==> src/rtl/udp_pkg.sv <==
// Shared definitions for the UDP payload datapath: byte width, payload limit
// and the TX arbiter state encoding.
package udp_pkg;

  localparam int UDP_MAX_PAYLOAD = 1472;
  localparam int UDP_BYTE_W      = 8;

  localparam logic [2:0] ST_IDLE  = 3'd0;
  localparam logic [2:0] ST_GRANT = 3'd1;
  localparam logic [2:0] ST_XFER  = 3'd2;
  localparam logic [2:0] ST_DRAIN = 3'd3;
  localparam logic [2:0] ST_GAP   = 3'd4;

endpackage

==> src/rtl/rr_pick.sv <==
// Combinational round-robin selector: first asserted request found scanning
// upward from last_grant+1, wrapping modulo N_SRC.
module rr_pick #(
  parameter int N_SRC = 4,
  parameter int IDW   = $clog2(N_SRC)
) (
  input  logic [N_SRC-1:0] req,
  input  logic [IDW-1:0]   last_grant,
  output logic [IDW-1:0]   grant_idx,
  output logic             any_req
);

  always_comb begin
    int unsigned w_idx;
    logic        w_found;
    w_idx     = '0;
    w_found   = 1'b0;
    grant_idx = last_grant;
    // k = N_SRC lands back on last_grant, so it only wins when it is the sole requester
    for (int unsigned k = 1; k <= N_SRC; k++) begin
      w_idx = 32'(last_grant) + k;
      if (w_idx >= N_SRC) w_idx = w_idx - N_SRC;
      if (!w_found && req[w_idx[IDW-1:0]]) begin
        grant_idx = w_idx[IDW-1:0];
        w_found   = 1'b1;
      end
    end
  end

  assign any_req = |req;

endmodule

==> src/rtl/udp_tx_arbiter.sv <==
// Round-robin arbiter sharing the UDP payload byte stream between N_SRC sources,
// with per-packet length limit and a fixed inter-packet idle gap.
//
// state | meaning
// IDLE  | no packet in flight, waiting for any src_req
// GRANT | one cycle: latch next round-robin winner, clear length count
// XFER  | granted source wired through to the framer
// DRAIN | packet truncated at MAX_LEN; swallow remaining bytes up to last
// GAP   | GAP_CYCLES idle cycles so the framer can close the datagram
module udp_tx_arbiter
  import udp_pkg::*;
#(
  parameter int N_SRC      = 4,
  parameter int MAX_LEN    = UDP_MAX_PAYLOAD,
  parameter int GAP_CYCLES = 12,
  parameter int IDW        = $clog2(N_SRC)
) (
  input  logic                        clk,
  input  logic                        rst_n,
  input  logic [N_SRC-1:0]            src_req,
  input  logic [UDP_BYTE_W*N_SRC-1:0] src_data,
  input  logic [N_SRC-1:0]            src_valid,
  input  logic [N_SRC-1:0]            src_last,
  output logic [N_SRC-1:0]            src_ready,
  output logic [UDP_BYTE_W-1:0]       udp_data,
  output logic                        udp_valid,
  output logic                        udp_last,
  input  logic                        udp_ready,
  output logic [IDW-1:0]              grant_id,
  output logic                        busy,
  output logic                        err_len
);

  localparam int GW = $clog2(GAP_CYCLES + 1);

  logic [2:0]            r_state;
  logic [IDW-1:0]        r_grant;
  logic [IDW-1:0]        r_last_grant;
  logic [10:0]           r_len;
  logic [GW-1:0]         r_gap;

  logic [IDW-1:0]        w_pick;
  logic                  w_any_req;
  logic [UDP_BYTE_W-1:0] w_sel_data;
  logic                  w_sel_valid;
  logic                  w_sel_last;
  logic                  w_in_xfer;
  logic                  w_in_drain;
  logic                  w_beat;
  logic                  w_len_tc;

  rr_pick #(
    .N_SRC (N_SRC),
    .IDW   (IDW)
  ) u_rr_pick (
    .req        (src_req),
    .last_grant (r_last_grant),
    .grant_idx  (w_pick),
    .any_req    (w_any_req)
  );

  always_comb begin
    w_sel_data  = '0;
    w_sel_valid = 1'b0;
    w_sel_last  = 1'b0;
    for (int i = 0; i < N_SRC; i++) begin
      if (r_grant == IDW'(i)) begin
        w_sel_data  = src_data[i*UDP_BYTE_W +: UDP_BYTE_W];
        w_sel_valid = src_valid[i];
        w_sel_last  = src_last[i];
      end
    end
  end

  assign w_in_xfer  = (r_state == ST_XFER);
  assign w_in_drain = (r_state == ST_DRAIN);
  assign w_beat     = w_in_xfer & w_sel_valid & udp_ready;
  assign w_len_tc   = (r_len == 11'(MAX_LEN - 1));

  assign udp_data  = w_in_xfer ? w_sel_data : '0;
  assign udp_valid = w_in_xfer & w_sel_valid;
  assign udp_last  = udp_valid & (w_sel_last | w_len_tc);
  assign err_len   = w_beat & w_len_tc & ~w_sel_last;
  assign busy      = (r_state != ST_IDLE);
  assign grant_id  = r_grant;

  // DRAIN accepts regardless of udp_ready: those bytes never reach the framer
  always_comb begin
    src_ready = '0;
    for (int i = 0; i < N_SRC; i++) begin
      if (r_grant == IDW'(i)) src_ready[i] = (w_in_xfer & udp_ready) | w_in_drain;
    end
  end

  always_ff @(posedge clk) begin
    if (!rst_n) begin
      r_state      <= ST_IDLE;
      r_grant      <= '0;
      r_last_grant <= IDW'(N_SRC - 1);
      r_len        <= '0;
      r_gap        <= '0;
    end else begin
      case (r_state)
        ST_IDLE: begin
          if (w_any_req) r_state <= ST_GRANT;
        end
        ST_GRANT: begin
          r_len <= '0;
          if (w_any_req) begin
            r_grant <= w_pick;
            r_state <= ST_XFER;
          end else begin
            r_state <= ST_IDLE;
          end
        end
        ST_XFER: begin
          if (w_beat) begin
            if (w_sel_last) begin
              r_last_grant <= r_grant;
              r_gap        <= GW'(GAP_CYCLES - 1);
              r_state      <= ST_GAP;
            end else if (w_len_tc) begin
              r_state <= ST_DRAIN;
            end else begin
              r_len <= r_len + 11'd1;
            end
          end
        end
        ST_DRAIN: begin
          if (w_sel_valid && w_sel_last) begin
            r_last_grant <= r_grant;
            r_gap        <= GW'(GAP_CYCLES - 1);
            r_state      <= ST_GAP;
          end
        end
        ST_GAP: begin
          if (r_gap == '0) r_state <= w_any_req ? ST_GRANT : ST_IDLE;
          else             r_gap   <= r_gap - 1'b1;
        end
        default: r_state <= ST_IDLE;
      endcase
    end
  end

endmodule

==> config.mk <==
export PLATFORM = asap7
export DESIGN_NAME = udp_tx_arbiter
export DESIGN_NICKNAME = d
export VERILOG_FILES = /design/src/rtl/udp_pkg.sv /design/src/rtl/rr_pick.sv /design/src/rtl/udp_tx_arbiter.sv
export SDC_FILE = /design/constraint.sdc
export NUM_CORES = 1
export LEC_CHECK = 0
export ABC_AREA = 1
export BUFFER_PORTS_ARGS = -buffer_cell BUFx2_ASAP7_75t_R
export CORE_MARGIN = 1.5
export CORE_UTILIZATION = 35
export CORNER = WC
export DETAILED_ROUTE_END_ITERATION = 12
export GPL_TIMING_DRIVEN = 0
export PLACE_DENSITY_LB_ADDON = 0.12
export SYNTH_ARGS = -nofsm -noshare
export SYNTH_HDL_FRONTEND = slang
export SYNTH_SLANG_ARGS = --single-unit
==> constraint.sdc <==
# times in ps, capacitances in fF
create_clock -name clk -period 420 [get_ports clk]
set_clock_uncertainty 10 [all_clocks]
set_input_delay 21 -clock clk [delete_from_list [all_inputs] [get_ports clk]]
set_output_delay 21 -clock clk [all_outputs]
set_load 5 [all_outputs]
Yosys cells after proc, flatten, opt, wreduce, memory -nomap -nowiden. Cells that the tools add are included.

Input port bits: 47. Flip-flop bits (word level): 22. Output and inout bits: 18.

Reductions and logical operators: 20. Magnitude comparators: 8. Mux-type cells: 58. Bitwise logic cells: 9. Eq/ne operators: 17. $add $sub $neg: 10.

Operators with widths (count): two-way mux 8 bit (5); two-way mux 11 bit (3); two-way mux 2 bit (12); one-hot mux 11 bit (2 select lines) (1); two-way mux 1 bit (20); two-way mux 3 bit (6); two-way mux 4 bit (4); one-hot mux 3 bit (5 select lines) (1); less-than comparator 2 x 3 -> 1 bit, second input constant (4); inequality test 2 bit, second input constant (6); one-hot mux 4 bit (3 select lines) (1); adder 11 x 1 -> 11 bit, second input constant (1); equality test 11 bit, second input constant (1); AND reduction 5 bit (2); greater-or-equal comparator 3 bit, second input constant (3); binary-select mux 1 bit (select 2 bit) (4); AND reduction 4 bit (2); subtractor 2 x 1 -> 2 bit, second input constant (4); adder 2 x 2 -> 3 bit, second input constant (2); bitwise AND 1 bit (6); equality test 3 x 2 -> 1 bit, second input constant (2); nonzero test 3 bit (2); adder 2 x 3 -> 4 bit, second input constant (1); equality test 2 bit, second input constant (2); 19 further kinds (27).

Longest topological paths before layout. Gate-level depths: netlist of the first run.

Depth in word-level cells: 15. Depth in mapped cells: 11. Depth with buffers taken out: 10.

Modules after synthesis. A second synthesis of the first run with hierarchy kept.

Cells, all modules: 282. Area total of the unflattened synthesis: 32.630 um^2.

Modules (own cells, without submodules): udp_tx_arbiter (cells an instance 244, instances 1, area each 28.416 um^2); rr_pick (cells an instance 38, instances 1, area each 4.214 um^2).

Worst setup path before layout of the first run. OpenSTA, ideal clock, no wires.

Path type: flip-flop to flip-flop. Start point: register r_grant[1] (netlist: grant_id[1]). End point: register r_len[0]. Arrival: 426.1 ps. Setup slack: -43.7 ps. Required time: 382.4 ps. Cell stages (with the launch flop): 11. Buffers on the path: 2. Clock period less this slack: 463.7 ps. Path through: DFFHQNx1 BUFx6f NAND2x2 OAI21x1 OAI21x1 INVx2 NAND2x2 OAI21x1 INVx2 OA211x2 BUFx2.

Cells in the longest elaborated chain, start to end: 9.

Ends and longest elaborated chain: from (decl) (line udp_tx_arbiter.sv:37) `logic [IDW-1:0] r_grant;`; from (signal assigned) (line udp_tx_arbiter.sv:110) `r_grant <= w_pick;`; logical NOT 2 bit (line udp_tx_arbiter.sv:67) `if (r_grant == IDW'(i)) begin`; two-way mux 1 bit (4 in series) (line udp_tx_arbiter.sv:67); bitwise AND 1 bit (2 in series) (line udp_tx_arbiter.sv:77) `assign w_beat = w_in_xfer & w_sel_valid & udp_ready;`; inequality test 2 x 1 -> 1 bit (no line); AND reduction 4 bit (no line) (*); to (signal assigned) (line udp_tx_arbiter.sv:125) `r_len <= r_len + 11'd1;`; to (decl) (line udp_tx_arbiter.sv:39) `logic [10:0] r_len;`.

Mark *: on every way between the ends. The rest lies on a longest branch, timed or not. A chain may end at the register's enable or synchronous reset.

Worst setup path in the final report of the first run.
Start point: register r_grant[1] (netlist: grant_id[1]). End point: output udp_data[5].

Cells in the longest elaborated chain, start to end: 6.

Ends and longest elaborated chain: logical NOT 2 bit (line udp_tx_arbiter.sv:67); two-way mux 8 bit (3 in series) (line udp_tx_arbiter.sv:67); two-way mux 8 bit (*) (line udp_tx_arbiter.sv:67); two-way mux 8 bit (*) (line udp_tx_arbiter.sv:80) `assign udp_data = w_in_xfer ? w_sel_data : '0;`; to (decl) (line udp_tx_arbiter.sv:25) `output logic [UDP_BYTE_W-1:0] udp_data,`.

Marked as above.

==> results by group, run 1 <==
Clock network
  – Max Root-Sink Buffers: 2
  – Root Driver: BUFx2
  – Worst-path clk slew: 60 ps
  – Clock insertion delay at the later pin of the skew report: 72 ps
  – Clk sink count: 22
  – Htree depth: 1
  – CTS tree: built
  – CTS Buf Count: 3

Critical path
  – WP data arrival: 413 ps
  – Required @ worst endpoint: 389 ps
  – Top cell by count, worst path: BUFx6f
  – Critical-path maximum fanout: 8
  – Largest delay share family, worst path: buffers and inverters
  – Crit-path max cell delay: 103 ps
  – CP Capture Type: primary output
  – Worst setup path class: reg2out
  – Buf+Inv Stages, Crit Path: 4
  – Type of origin of the critical path: flop
  – CP Cell Sequence: BUFx6f -> BUFx6f -> BUFx6f -> NAND2x2 -> OAI22x1 -> OA21x2 -> BUFx6f
  – Max stage delay cell, worst path: DFFHQNx1

Routing
  – 1st-pass router iterations: 3
  – WL/cell: 1.55 um
  – Post-route ant nets: 0
  – Vias per cell: 5.74
  – Vias: 2547
  – 1st-iter DRT viols: 20
  – M3 WL: 324 um
  – Routed length on M4: 34 um
  – M2 wire length: 253 um
  – Post-Route WL: 687 um
  – Drc violations: 0

Floorplanning
  – Initial core utilization: 35.8%
  – Die width: 12.1 um
  – Die Y: 12.1 um
  – IO Pins: 65
  – # rows: 33
  – Core ar.: 80.4 um2
  – Full die area: 146 um2

Power
  – Max VDD drop: 0.00259 V
  – Leakage power figure: 590 nW
  – PwrDens: 9780 nW/um2
  – Total Power: 0.409 mW

Global route
  – First-pass GRT wire length: 1110 um
  – GRT Util Overall: 5.72%
  – Vias in the first global route: 2511
  – GRT overflow: 0
  – Pin count of the biggest net entering global routing: 12

Yosys
  – Syn Inst Count: 266
  – Syn. warnings: 1
  – Post-synthesis cell type count: 29
  – Sequential fraction of the synthesis area: 22.3%
  – Syn Area/Cell: 0.108 um2
  – Syn Nets: 313
  – Cell Area, Synth: 28.8 um2
  – Flops & latches, synth: 22

Timing
  – Setup violations, final: 30
  – Final max-slew violation count: 0
  – Rel. slew slack: 71.3%
  – RSZ-0062 raised after global routing: true
  – Max Clk Rate: 2250 MHz
  – Crit path time final: 444 ps
  – Worst-margin pin slew: 91.9 ps
  – Worst-case setup margin in the final layout: -24.4 ps
  – Final period utilization: 106%
  – TNS Setup: -507 ps
  – Final Hold Fails: 0

Place
  – Gpl congestion: 0.506
  – Number of port buffers: 63
  – Dpl hpwl: 537 um

Run status
  – Status: finished, violations left
  – Failing checks: setup timing

Layout
  – Final #Nets: 427
  – Diodes inserted: 0
  – Area grow syn2layout: 45.3%
  – Proportion of layout cells with a drive suffix above 1: 47.1%

Min path
  – Hold crit path type: in2reg

Run
  – Max-cap viol count: 0
## logic make-up (layout without fill, tap and decap cells)
logic type | Yosys count | after routing | share of synthesized area, %
buf+inv | 65 | 176 | 11.7
simple gates | 92 | 93 | 30.0
compound gates | 83 | 83 | 33.8
flops | 22 | 22 | 22.3
xor+xnor | 4 | 4 | 2.23
## worst register-to-register path: stages, from the launching register on
cell and delay (ps):
DFFHQNx1 103, BUFx6f 43, NAND2x2 22, OAI21x1 17
OAI21x1 36, INVx2 28, NAND2x2 23, OAI21x1 36
BUFx6f 48, AO21x1 39, AOI21x1 18
## layer usage
metal	up-vias	GRT usage (%)	share of wire [%]
M7	-	0	0
M2	1297	11.5	37
M3	99	11.5	47
M5	0	3.31	11
M4	61	1.65	4.9
M1	1090	-	-
M6	0	0	0
## final cells by class
cell class / count / area, um2
Fill cell: 478 / 38.5
Sequential cell: 22 / 6.42
Tap cell: 66 / 1.92
Timing Repair Buffer: 107 / 9.33
Multi-Input combinational cell: 180 / 20.2
Timing Repair inverter: 1 / 0.0875
Clock buffer: 3 / 0.219
Inverter: 57 / 2.71
Buffer: 8 / 0.904
## cell usage in the layout (no fill, tap or decap), drive strengths merged
cell type and count:
AND5 1, OAI21 19, AOI211 2, OR3 8, AND4 1, NAND2 33
INV 58, NOR3 1, OA211 1, DFFHQN 22, AOI21 20, OA21 17
XNOR2 1, AOI22 1, XOR2 3, NOR2 22, AO22 8, OR2 1
OAI22 8, AND2 11, AND3 10, NAND3 5, AO21 7, BUF 118
## synthesized netlist by cell type
| cell | instances | share of area (%) |
|---|---|---|
| BUFx2 | 5 | 1.3 |
| NAND2x2 | 2 | 1.0 |
| AND5x1 | 1 | 0.41 |
| XOR2x2 | 3 | 1.7 |
| NAND2x1 | 31 | 9.4 |
| AOI22x1 | 1 | 0.51 |
| OR2x2 | 1 | 0.30 |
| XNOR2x2 | 1 | 0.56 |
| INVx4 | 1 | 0.30 |
| OR3x1 | 8 | 2.4 |
| INVx1 | 53 | 8.1 |
| AO21x1 | 7 | 2.1 |
| OA211x2 | 1 | 0.41 |
| OAI22x1 | 8 | 4.1 |
| AND3x1 | 10 | 3.0 |
| DFFHQNx1 | 22 | 22 |
| AOI211x1 | 2 | 1.2 |
| AND4x1 | 1 | 0.35 |
| OA21x2 | 17 | 6.0 |
| NOR2x1 | 21 | 6.4 |
| AOI21x1 | 20 | 8.1 |
| AND2x2 | 11 | 3.3 |
| BUFx6f | 2 | 1.0 |
| AO22x1 | 8 | 3.6 |
| OAI21x1 | 19 | 7.7 |
| NOR3x1 | 1 | 0.56 |
| INVx2 | 3 | 0.61 |
| BUFx4f | 1 | 0.41 |
| NAND3x1 | 5 | 2.8 |
## path summary, 6_finish.rpt
kind | startpoint | to | slack, ps | depth (start not counted)
hold / removal | rst_n | r_gap[0] | 0.6 | 4
setup / recovery | grant_id[1] | udp_data[5] | -24 | 7
setup reg to reg | grant_id[1] | r_len[3] | -23 | 10
hold reg to reg | r_len[9] | r_len[9] | 67 | 1
## state kept, by name (all words and copies together), names as in the netlist
| register | cells |
|---|---|
| r_len | 11 |
| grant_id | 2 |
| r_last_grant | 2 |
| r_state | 3 |
| r_gap | 4 |
## stage by stage
step	instances	setup WS [ps]	util [%]	area, um2	hold WS (ps)
2_1_floorplan	266	-42.4	-	29.1	54.0
3_3_place_gp	395	-85.9	44.4	35.6	63.1
3_5_place_dp	395	-89.0	44.4	35.6	64.1
4_1_cts	424	-35.6	49.0	39.4	1.33
5_1_grt	444	-40.9	52.0	41.8	0.978
6_report	444	-24.4	52.0	41.8	0.637
## where the power goes
| group | switching (mW) | internal (mW) | leakage [nW] | total [mW] |
|---|---|---|---|---|
| registers | 0.00967 | 0.0686 | 58.9 | 0.0783 |
| logic | 0.167 | 0.143 | 528 | 0.310 |
| clock network | 0.0152 | 0.00581 | 2.83 | 0.0210 |
| total | 0.191 | 0.217 | 590 | 0.409 |
## what timing repair did
| action | in CTS | in global routing |
|---|---|---|
| endpoints found under the setup margin | 36 | 35 |
| resized for setup | 55 | 21 |
| gates cloned | 1 | 1 |
| setup buffers | 24 | 19 |
| hold buffers | 1 | 0 |
| endpoints found under the hold margin | 4 | 0 |
| pin swaps | 29 | 23 |
Note: power is estimated with default switching activity, not from simulation.
==> inputs of run 2 (changes only) <==
--- a/config.mk
+++ b/config.mk
@@ -13,6 +13,8 @@
 export DETAILED_ROUTE_END_ITERATION = 12
 export GPL_TIMING_DRIVEN = 0
 export PLACE_DENSITY_LB_ADDON = 0.12
+export SETUP_SLACK_MARGIN = 10.0
 export SYNTH_ARGS = -nofsm -noshare
 export SYNTH_HDL_FRONTEND = slang
 export SYNTH_SLANG_ARGS = --single-unit
+export TNS_END_PERCENT = 20
==> results by group, run 2 (same netlist as run 1, synthesis figures left out) <==
Floorplanning
  – Core ar.: 80.4 um2
  – Full die area: 146 um2
  – Die width: 12.1 um
  – Initial core utilization: 35.8%
  – IO Pins: 65
  – Die Y: 12.1 um
  – # rows: 33

Clock network
  – CTS tree: built
  – Clock insertion delay at the later pin of the skew report: 72 ps
  – Htree depth: 1
  – CTS Buf Count: 3
  – Worst-path clk slew: 60 ps
  – Root Driver: BUFx2
  – Max Root-Sink Buffers: 2
  – Clk sink count: 22

Routing
  – Vias per cell: 5.82
  – 1st-pass router iterations: 2
  – Post-route ant nets: 0
  – Post-Route WL: 667 um
  – Drc violations: 0
  – Vias: 2474
  – WL/cell: 1.57 um
  – 1st-iter DRT viols: 26

Layout
  – Most frequent cells in the layout: BUFx2, INVx1, NAND2x1, DFFHQNx1, AOI21x1
  – Fillers: 485
  – Final #Nets: 408
  – Max reg flops: 11
  – Register with the most flip-flops: r_len
  – Largest regs: r_len (11), r_gap (4), r_state (3)
  – Post-layout instance area: 39.0 um2
  – Commonest non-fill, non-tap cell in the layout: BUFx2
  – Diodes inserted: 0
  – Area grow syn2layout: 35.5%
  – Proportion of layout cells with a drive suffix above 1: 42.9%

Timing
  – Setup violations, final: 22
  – Crit path time final: 442 ps
  – Rel. slew slack: 71.5%
  – Final period utilization: 105%
  – TNS Setup: -234 ps
  – Worst-case setup margin in the final layout: -21.7 ps
  – RSZ-0062 raised after global routing: true
  – Max Clk Rate: 2260 MHz
  – Worst-margin pin slew: 91.1 ps
  – Final max-slew violation count: 0
  – Final Hold Fails: 0

Place
  – Gpl congestion: 0.517
  – Area after DPL: 35.3 um2
  – Dpl hpwl: 545 um
  – Number of port buffers: 63

Run status
  – Status: finished, violations left
  – Failing checks: setup timing

Critical path
  – Buf+Inv Stages, Crit Path: 2
  – Critical-path maximum fanout: 8
  – Worst setup path class: reg2out
  – Crit-path max cell delay: 102 ps
  – Type of origin of the critical path: flop
  – CP Capture Type: primary output
  – Required @ worst endpoint: 389 ps
  – WP data arrival: 411 ps
  – Max stage delay cell, worst path: DFFHQNx1
  – Largest delay share family, worst path: simple AND/OR/NAND/NOR gates
  – CP Cell Sequence: BUFx6f -> OR3x1 -> NAND2x2 -> AND5x1 -> BUFx3

Global route
  – First-pass GRT wire length: 1090 um
  – GRT Util Overall: 5.63%
  – Vias in the first global route: 2503
  – GRT overflow: 0
  – Pin count of the biggest net entering global routing: 12

Power
  – Total Power: 0.370 mW
  – Leakage power figure: 510 nW
  – PwrDens: 9490 nW/um2
  – Max VDD drop: 0.00240 V

Run
  – Max-cap viol count: 0

Min path
  – Hold crit path type: in2reg
run 2: worst paths after layout:
check | endpoint | slack (ps) | start | depth (start not counted)
worst max register to register | r_len[8] | -21 | grant_id[1] | 11
worst max-delay path | err_len | -22 | grant_id[1] | 5
worst min-delay path | r_len[0] | 16 | rst_n | 3
worst min register to register | r_len[9] | 67 | r_len[9] | 1
run 2: layer usage:
metal  global-route usage (%)  up-vias  wire (um)  share of wire (%)
M1                          -     1051          -                  -
M2                       11.0     1255        229                 34
M3                       11.4      106        315                 47
M4                       1.54       62         39                5.8
M5                       3.59        0         82                 12
M6                          0        0          0                  0
M7                          0        -          0                  0
run 2: stage by stage:
stage          setup slack (ps)  util [%]  cells  hold WS (ps)
2_1_floorplan             -43.7         -    266          54.0
3_3_place_gp              -88.6      43.9    395          61.1
3_5_place_dp              -90.8      43.9    395          61.6
4_1_cts                   -28.3      47.5    420          16.8
5_1_grt                   -39.8      48.5    425          11.0
6_report                  -21.7      48.5    425          15.9
run 2: worst register-to-register path, stage by stage (launching register included):
cell	delay, ps
DFFHQNx1	102
BUFx6f	44
NAND2x2	21
OAI21x1	17
OAI21x1	37
INVx2	26
NAND2x2	21
OAI21x1	30
BUFx3	42
NAND2x2	19
AND2x2	29
AND2x2	27
run 2: area by class of cell:
cell class / count / area [um2] / share of cell area (%)
Clock buffer: 3 / 0.219 / 0.561
Inverter: 57 / 2.68 / 6.88
Buffer: 7 / 0.816 / 2.09
Timing Repair Buffer: 91 / 7.26 / 18.6
Multi-Input combinational cell: 179 / 19.7 / 50.4
Sequential cell: 22 / 6.42 / 16.5
Tap cell: 66 / 1.92 / 4.94
run 2: report_power, final:
part | internal, mW | switching (mW) | total (mW)
registers | 0.0686 | 0.0102 | 0.0788
logic | 0.116 | 0.155 | 0.271
clock network | 0.00581 | 0.0148 | 0.0206
run 2: repair_timing:
item / 4_1_cts / 5_1_grt
hold buffers: 3 / 0
setup endpoints to repair: 37 / 36
setup buffers: 19 / 6
endpoints found under the hold margin: 5 / 0
pin swaps: 20 / 17
resized for setup: 28 / 18
==> inputs of run 3 (changes only) <==
--- a/config.mk
+++ b/config.mk
@@ -7,6 +7,7 @@
 export LEC_CHECK = 0
 export ABC_AREA = 1
 export BUFFER_PORTS_ARGS = -buffer_cell BUFx2_ASAP7_75t_R
+export CORE_ASPECT_RATIO = 0.7
 export CORE_MARGIN = 1.5
 export CORE_UTILIZATION = 35
 export CORNER = WC
==> results by group, run 3 (same netlist as run 1, synthesis figures left out) <==
Run status
  – Status: finished, violations left
  – Failing checks: setup timing

Clock network
  – Clk sink count: 22
  – Worst-path clk slew: 38 ps
  – Htree depth: 1
  – CTS tree: built
  – CTS Buf Count: 3
  – Clock insertion delay at the later pin of the skew report: 77 ps
  – Root Driver: BUFx4
  – Max Root-Sink Buffers: 2

Power
  – PwrDens: 9810 nW/um2
  – Leakage power figure: 499 nW
  – Total Power: 0.377 mW
  – Max VDD drop: 0.00321 V

Place
  – Area after DPL: 34.9 um2
  – Dpl hpwl: 552 um
  – Number of port buffers: 63
  – Gpl congestion: 0.524
  – Pre-CTS WS: -91.3 ps

Critical path
  – Worst R2R Start: grant_id[1]
  – Worst setup path class: reg2out
  – Critical-path maximum fanout: 7
  – CP Capture Type: primary output
  – R2r endpoint: r_len[8]
  – Required @ worst endpoint: 389 ps
  – Type of origin of the critical path: flop
  – WP data arrival: 413 ps
  – Worst R2R Path Depth: 11
  – Reg2Reg Setup Slack: -20 ps

Timing
  – Max Clk Rate: 2250 MHz
  – Final period utilization: 106%
  – Setup violations, final: 26
  – Worst-case setup margin in the final layout: -23.7 ps
  – Crit path time final: 444 ps
  – Worst-margin pin slew: 90.5 ps
  – Final max-slew violation count: 0
  – Final Hold Fails: 0
  – RSZ-0062 raised after global routing: true
  – Rel. slew slack: 71.7%

Routing
  – Vias: 2466
  – Vias per cell: 6.00
  – Post-Route WL: 673 um
  – M3 WL: 273 um
  – 1st-iter DRT viols: 39
  – Routed length on M4: 48 um
  – Drc violations: 0
  – WL/cell: 1.64 um
  – Post-route ant nets: 0
  – 1st-pass router iterations: 3
  – M2 wire length: 299 um

Min path
  – Hold Path Cell Cnt: 4
  – Worst min-delay path endpoint: r_gap[1]
  – Hold Crit Start: rst_n
  – Hold crit path type: in2reg

Layout
  – Final Util: 48.8%
  – Area grow syn2layout: 33.5%
  – Proportion of layout cells with a drive suffix above 1: 43.4%
  – Register with the most flip-flops: r_len
  – Max reg flops: 11
  – Diodes inserted: 0
  – Commonest non-fill, non-tap cell in the layout: BUFx2
  – Post-layout instance area: 38.4 um2
  – Final #Nets: 405
  – Most frequent cells in the layout: BUFx2, INVx1, NAND2x1, DFFHQNx1, AOI21x1
  – Largest regs: r_len (11), r_gap (4), r_state (3)

Floorplanning
  – Core ar.: 78.7 um2
  – IO Pins: 65
  – # rows: 27
  – Die Y: 10.6 um
  – Full die area: 147 um2
  – Die width: 13.8 um
  – Initial core utilization: 36.6%

Global route
  – First-pass GRT wire length: 1090 um
  – GRT overflow: 0
  – Vias in the first global route: 2350
  – Pin count of the biggest net entering global routing: 13
  – GRT Util Overall: 5.69%

Run
  – Max-cap viol count: 0
## run 3: cell types whose count changed in the layout (fill, tap and decap cells not counted), sizes merged
cell,delta
BUF,-2
## run 3: critical path: stages (launching register included)
cell and delay, ps:
DFFHQNx1 85, BUFx6f 40, BUFx3 30, AOI21x1 19, OAI21x1 23, NAND2x2 36, AND5x1 63, BUFx3 38
## run 3: how the worst max path moves through the flow
| stage | startpoint | to | slack (ps) | cells past startpoint |
|---|---|---|---|---|
| final | grant_id[0] | err_len | -24 | 7 |
| after floorplan | grant_id[1] | r_len[0] | -44 | 10 |
| after global routing | grant_id[0] | err_len | -38 | 7 |
| after detailed placement | grant_id[1] | r_len[0] | -91 | 10 |
| after CTS | grant_id[1] | err_len | -27 | 6 |
| after global placement | grant_id[1] | r_len[0] | -94 | 10 |
## run 3: metrics by stage
| step | setup TNS, ps | hold slack, ps | std cells |
|---|---|---|---|
| after floorplan | -365 | 54.0 | 266 |
| after global placement | -1112 | 63.4 | 383 |
| after detailed placement | -1075 | 62.8 | 383 |
| after CTS | -394 | 0.654 | 405 |
| after global routing | -745 | 2.26 | 411 |
| final | -263 | 0.728 | 411 |
## run 3: metal layers
metal	up-vias	part of all wire (%)	GRT usage (%)
M7	-	0	0
M6	0	0	0
M5	0	7.6	2.12
M4	49	7.1	1.67
M3	114	41	10.0
M2	1257	44	13.9
M1	1046	-	-
## run 3: final cells by class
| cell class | instances | area [um2] |
|---|---|---|
| fillers | 427 | 40.3 |
| multi-input cells | 179 | 19.7 |
| repair buffers | 87 | 6.75 |
| flip-flops and latches | 22 | 6.42 |
| inverters | 57 | 2.67 |
| well taps | 54 | 1.57 |
| plain buffers | 8 | 0.904 |
| clock buffers | 4 | 0.423 |
## run 3: repair_timing
action | in CTS | in global routing
pin swaps | 13 | 13
endpoints found under the setup margin | 37 | 37
endpoints found under the hold margin | 4 | 0
gates resized for setup | 25 | 11
hold buffers | 1 | 0
setup buffers | 17 | 6
## run 3: power by group
group / internal (mW) / leakage (nW) / switching (mW) / total [mW]
Combinational: 0.113 / 433 / 0.156 / 0.269
Sequential: 0.0687 / 58.9 / 0.0100 / 0.0788
Clock: 0.0135 / 6.84 / 0.0155 / 0.0290
